--- config.mk ---
export PLATFORM = ihp-sg13g2
export DESIGN_NAME = lfsr_unmask
export DESIGN_NICKNAME = d
export VERILOG_FILES = /design/src/rtl/maskbus_pkg.sv /design/src/rtl/prbs9_gen.sv /design/src/rtl/lfsr_unmask.sv
export SDC_FILE = /design/constraint.sdc
export NUM_CORES = 1
export LEC_CHECK = 0
export BUFFER_PORTS_ARGS = -buffer_cell sg13g2_buf_2
export CORE_MARGIN = 35
export CORE_UTILIZATION = 60
export CTS_CLUSTER_SIZE = 7
export DETAILED_ROUTE_END_ITERATION = 8
export PLACE_DENSITY = 0.9
export SLEW_MARGIN = 20
export SYNTH_ARGS = -nofsm -noshare
export SYNTH_HDL_FRONTEND = slang
export SYNTH_SLANG_ARGS = --single-unit
--- constraint.sdc ---
create_clock -name i_clk -period 1.9 [get_ports i_clk]
set_input_delay 0.38 -clock i_clk [delete_from_list [all_inputs] [get_ports i_clk]]
set_output_delay 0.38 -clock i_clk [all_outputs]
set_load 0.02 [all_outputs]
--- src/rtl/maskbus_pkg.sv ---
// Shared definitions for the masked 9-bit bus: word width, PRBS9 taps,
// default seed and sync word, mask step function and receiver state enum.
package maskbus_pkg;

  localparam int unsigned W      = 9;
  localparam int unsigned TAP_HI = 8;
  localparam int unsigned TAP_LO = 4;
  localparam int unsigned CNT_W  = 8;

  localparam logic [W-1:0] DEFAULT_SEED      = 9'h087;
  localparam logic [W-1:0] DEFAULT_SYNC_WORD = 9'h1FF;

  typedef enum logic {
    HUNT   = 1'b0,
    LOCKED = 1'b1
  } state_t;

  // One step of x^9 + x^5 + 1: shift left, feed back tap 8 xor tap 4.
  function automatic logic [W-1:0] prbs9_next(input logic [W-1:0] mask);
    return {mask[W-2:0], mask[TAP_HI] ^ mask[TAP_LO]};
  endfunction

endpackage

--- src/rtl/prbs9_gen.sv ---
// PRBS9 mask register. Reloads SEED on load (priority) and steps on advance.
// Ports: clk, reset_n (sync, active low), load, advance, mask (current value).
module prbs9_gen
  import maskbus_pkg::*;
#(
  parameter logic [W-1:0] SEED = DEFAULT_SEED
) (
  input  logic         clk,
  input  logic         reset_n,
  input  logic         load,
  input  logic         advance,
  output logic [W-1:0] mask
);

  always_ff @(posedge clk) begin
    if (!reset_n) begin
      mask <= SEED;
    end else if (load) begin
      mask <= SEED;
    end else if (advance) begin
      mask <= prbs9_next(mask);
    end
  end

endmodule

--- src/rtl/lfsr_unmask.sv ---
// Receive-side unmasker: hunts for a raw sync word, then XORs the following
// FRAME_LEN words with a rolling PRBS9 mask and forwards them on a
// valid/ready stream through a single output register.
// Ports: i_clk, i_reset_n (sync, active low); upstream i_valid/i_data/o_ready;
// downstream o_valid/o_data/o_last/i_ready; o_locked status.
module lfsr_unmask
  import maskbus_pkg::*;
#(
  parameter logic [W-1:0] SYNC_WORD = DEFAULT_SYNC_WORD,
  parameter logic [W-1:0] SEED      = DEFAULT_SEED,
  parameter int unsigned  FRAME_LEN = 4
) (
  input  logic         i_clk,
  input  logic         i_reset_n,
  input  logic         i_valid,
  input  logic [W-1:0] i_data,
  output logic         o_ready,
  output logic         o_valid,
  output logic [W-1:0] o_data,
  output logic         o_last,
  input  logic         i_ready,
  output logic         o_locked
);

  localparam logic [CNT_W-1:0] LAST_IDX = CNT_W'(FRAME_LEN - 1);

  state_t           state_q, state_d;
  logic [CNT_W-1:0] count_q, count_d;
  logic [W-1:0]     mask;
  logic             mask_load, mask_advance;
  logic             valid_d, last_d;
  logic [W-1:0]     data_d;
  logic             accept;

  // Single output register with no skid: accept whenever it is free or draining.
  assign o_ready  = !o_valid || i_ready;
  assign accept   = i_valid && o_ready;
  assign o_locked = (state_q == LOCKED);

  prbs9_gen #(
    .SEED(SEED)
  ) u_prbs9 (
    .clk    (i_clk),
    .reset_n(i_reset_n),
    .load   (mask_load),
    .advance(mask_advance),
    .mask   (mask)
  );

  // State, counter and output register.
  always_ff @(posedge i_clk) begin
    if (!i_reset_n) begin
      state_q <= HUNT;
      count_q <= '0;
      o_valid <= 1'b0;
      o_data  <= '0;
      o_last  <= 1'b0;
    end else begin
      state_q <= state_d;
      count_q <= count_d;
      o_valid <= valid_d;
      o_data  <= data_d;
      o_last  <= last_d;
    end
  end

  // Next-state, mask control and output-register load.
  always_comb begin
    state_d      = state_q;
    count_d      = count_q;
    mask_load    = 1'b0;
    mask_advance = 1'b0;
    valid_d      = o_valid;
    data_d       = o_data;
    last_d       = o_last;

    // Drain first; a load below overrides it so there is no bubble.
    if (o_valid && i_ready) begin
      valid_d = 1'b0;
      last_d  = 1'b0;
    end

    unique case (state_q)
      HUNT: begin
        if (accept && (i_data == SYNC_WORD)) begin
          state_d   = LOCKED;
          count_d   = '0;
          mask_load = 1'b1;
        end
      end
      LOCKED: begin
        if (accept) begin
          valid_d      = 1'b1;
          data_d       = i_data ^ mask;
          last_d       = (count_q == LAST_IDX);
          mask_advance = 1'b1;
          count_d      = count_q + CNT_W'(1);
          if (count_q == LAST_IDX) begin
            state_d = HUNT;
          end
        end
      end
      default: state_d = HUNT;
    endcase
  end

endmodule

==> results <==
- At the end of routability-driven placement, the weighted congestion stood at 0.523.
- Of the available clock period, the critical path in the final layout requires 0.681.
- The initial core utilization is 0.636.
- The quantity of hold-fixing buffers added after cts is 0.
- The total net switching power is 0.160 mW.
- The final-report max-slew violation count came to 0.
- The maximum buffer depth of the clock tree is 2.
- The core region is 4320 um2.
- STA classifies the critical path endpoint as a flop.
- Of the cells placed in the final design, the portion with a size suffix greater than 1 is 0.231.
- The sequential power share is 0.750.
- The repair_antennas step left the layout with diodes totalling 0.
- After clock tree synthesis, the clock-pin slew on the worst setup and hold paths is 0.05 ns.
- The unique cell type count in the Yosys netlist is 32.
- The routed design has 4970 um of wire.
- The highest achievable clock rate is 0.773 GHz.
- The overall die height is 138 um.
- The first global-routing pass estimated between 7000 and 8000 um of wire.
- The filler cells instantiated in the layout total approximately 180.
- 26 I/O pins were placed.
- The via density per instance is 5.40.
- Along the worst path, the maximum fanout reaches 6.
- The share of synthesized area occupied by flip-flops and latches is 0.517.
- In this run the core area contains 17 standard-cell rows.
- Setup total negative slack on the finished layout was measured at 0 ns.
- The total via count after detailed routing is between 1000 and 1500.
- The wire length per cell after detailed routing is 22.5 um.
- For this block, the initial DRC count from the detailed router was 40.
- The number of warnings reported in the yosys synthesis log is 1.
- The number of standard cells in the final layout excluding fillers is 221.
- The number of antenna violations at the first check in global routing is 0.
- The total setup buffers inserted after CTS is 0.
- The number of endpoints failing setup at the final stage is 0.
- The number of max-fanout violations in the final report is 0.
- The remaining max-slew budget at the tightest pin is 0.862.
- The area of the mapped netlist is 2750 um2.
- Setup repair after global routing left no endpoint under its margin.
- The number of max-capacitance violations reported is 0.
- The global route total overflow is 0.
- The number of buffers inserted by port buffering is 25.
- Dividing total power by cell area gives a power density of around 340 nW/um2.
- At the worst endpoint, the arrival time is 1.42 ns.
- The net switching fraction of the power is 0.148.
- Of the total power, combinational logic draws 0.032.
- The sort of element at the start of the critical path is a primary input.
- For this run, the total global-route usage over all layers was measured as 0.0368.
- The worst-case clock skew is 0.00779 ns.
- Detailed placement ended at an HPWL of 4010 um.
- The number of iterations in the first detailed-routing pass is 4.
- The die covers 19000 um2.
- The flow ran to the end, and the final reports show no timing, DRC or antenna violations.
- The worst hold path belongs to the class flop to flop.
- For this design the static power due to leakage is 88.4 nW.
- At the pin with the least slew margin, the transition time is 0.345 ns.
- In the layout the commonest cells are 34 x sg13g2_buf_2, 29 x sg13g2_dfrbpq_1, 29 x sg13g2_tiehi.
- The number of clock buffers inserted by TritonCTS is 9.
- The cell internal power dissipation is 0.920 mW.
- The remaining antenna violation count is 0.
- The post-layout net count is 233.
- The flip-flop and latch count after synthesis is 29.
- The data required time of the worst path is 2.02 ns.
- The number of hold-slack violations in the final timing report is 0.
- The chip width is 138 um.
- Synthesis produced a netlist whose cell count is 155.
- The area growth from synthesis to final layout is 16.8%.
- Gates resized during post-CTS repair numbered 0.
- After detailed routing, the number of remaining DRC violations is 0.
- The setup path with the least slack is of type primary input to flop.
- The post-layout minimum cycle time is 1.29 ns.
- Across the VDD grid, the largest voltage drop is 2.36 mV.
- The worst-skew pair later-pin latency is 0.24 ns.
- CTS built an H-tree with a depth of 3.
- Averaged over all synthesized cells, the footprint is 17.7 um2.
- The TritonCTS sink count is 29.
- Leaving out fill and tap cells, the most frequent cell in the layout is sg13g2_buf_2.
- TritonCTS built the clock tree.
- Including well taps, the total number of placed cells is 209.
- The inserted tap cell count is 0.
- The number of global-route vias before repair is 1269.
- The relative contribution of the clock network to total power is 0.218.
- The buffer cell driving the clock tree root is sg13g2_buf_2.
- The pin count of the biggest net entering global routing is 9.
## final timing paths
kind	from	end	slack [ns]	depth (start not counted)
worst max-delay path	i_ready	u_prbs9.mask[7]	0.61	7
worst min-delay path	o_last	o_last	0.30	2
worst max register to register	o_valid	u_prbs9.mask[7]	0.64	6
worst min register to register	o_last	o_last	0.30	2
## critical path: stages
cell,delay (ns)
sg13g2_buf_2,0.06
sg13g2_nand2b_2,0.11
sg13g2_and4_2,0.22
sg13g2_nand2_2,0.07
sg13g2_o21ai_1,0.25
sg13g2_buf_1,0.22
sg13g2_or2_1,0.11
## metal layers
metal,global-route usage,up-vias,routed length (um)
Metal2,0.0936,511,2670
Metal1,-,645,-
Metal3,0.0574,38,2060
Metal5,0,-,0
Metal4,0,0,240
## synthesized netlist by cell type
cell type,number,area share
sg13g2_buf_16,1,0.017
sg13g2_and2_1,2,0.0066
sg13g2_dfrbpq_1,29,0.52
sg13g2_nor4_1,1,0.0040
sg13g2_nor2_1,20,0.053
sg13g2_buf_1,1,0.0026
sg13g2_xnor2_1,1,0.0053
sg13g2_nand2_1,16,0.042
sg13g2_nand2_2,1,0.0040
sg13g2_xor2_1,9,0.048
sg13g2_nand3_1,4,0.013
sg13g2_and4_2,1,0.0059
sg13g2_or2_1,3,0.0099
sg13g2_inv_1,4,0.0079
sg13g2_a21o_1,1,0.0046
sg13g2_a21oi_1,6,0.020
sg13g2_nand4_1,3,0.012
sg13g2_or3_1,2,0.0092
sg13g2_mux2_1,3,0.020
sg13g2_nand3b_1,3,0.014
sg13g2_or3_2,2,0.011
sg13g2_nor3_1,10,0.033
sg13g2_tiehi,1,0.0026
sg13g2_nand2b_2,1,0.0053
sg13g2_and3_1,2,0.0092
sg13g2_buf_4,2,0.011
sg13g2_nand2b_1,1,0.0033
sg13g2_o21ai_1,9,0.030
sg13g2_buf_2,3,0.0099
sg13g2_buf_8,1,0.0086
sg13g2_a21oi_2,11,0.058
sg13g2_nor2_2,1,0.0040
## per-stage QoR
step / power (mW) / setup WS [ns] / cell area [um2] / hold slack (ns) / util
2_1_floorplan: 0.846 / 0.686 / 2950 / 0.294 / -
3_3_place_gp: 0.854 / 0.432 / 3110 / 0.300 / 0.720
3_5_place_dp: 0.855 / 0.363 / 3110 / 0.295 / 0.720
4_1_cts: 1.08 / 0.611 / 3210 / 0.307 / 0.743
5_1_grt: 1.11 / 0.549 / 3210 / 0.293 / 0.743
6_report: 1.08 / 0.606 / 3210 / 0.305 / 0.743
## layout make-up
class | instances | area (um2) | share of cell area
multi-input combinational | 113 | 1160 | 0.363
timing repair buffer | 34 | 292 | 0.0911
inverter | 4 | 21.8 | 0.00679
clock buffer | 9 | 81.6 | 0.0255
clock inverter | 3 | 16.3 | 0.00509
sequential | 29 | 1420 | 0.443
tie | 29 | 210 | 0.0656
## registers in the layout (all words and copies together) (netlist names)
signal,cells
count_q,8
o_data,9
o_last,1
o_locked,1
o_valid,1
u_prbs9.mask,9
## cell families after synthesis
family | after synthesis | synth area share
xor gates and xnor gates | 10 | 0.0528
muxes | 3 | 0.0198
DFF | 29 | 0.517
other | 1 | 0.00264
AOI/OAI and AO/OA | 27 | 0.112
and+or+nand+nor | 73 | 0.239
buffers and inverters | 12 | 0.0561
## power by group through the flow
stage / logic [mW] / registers, mW / clock network (mW)
2_1_floorplan: 0.0237 / 0.822 / 0
3_3_place_gp: 0.0317 / 0.822 / 0
3_5_place_dp: 0.0331 / 0.822 / 0
4_1_cts: 0.0333 / 0.810 / 0.239
5_1_grt: 0.0388 / 0.808 / 0.265
6_report: 0.0346 / 0.810 / 0.235
Power figures use the tool's default switching activity.
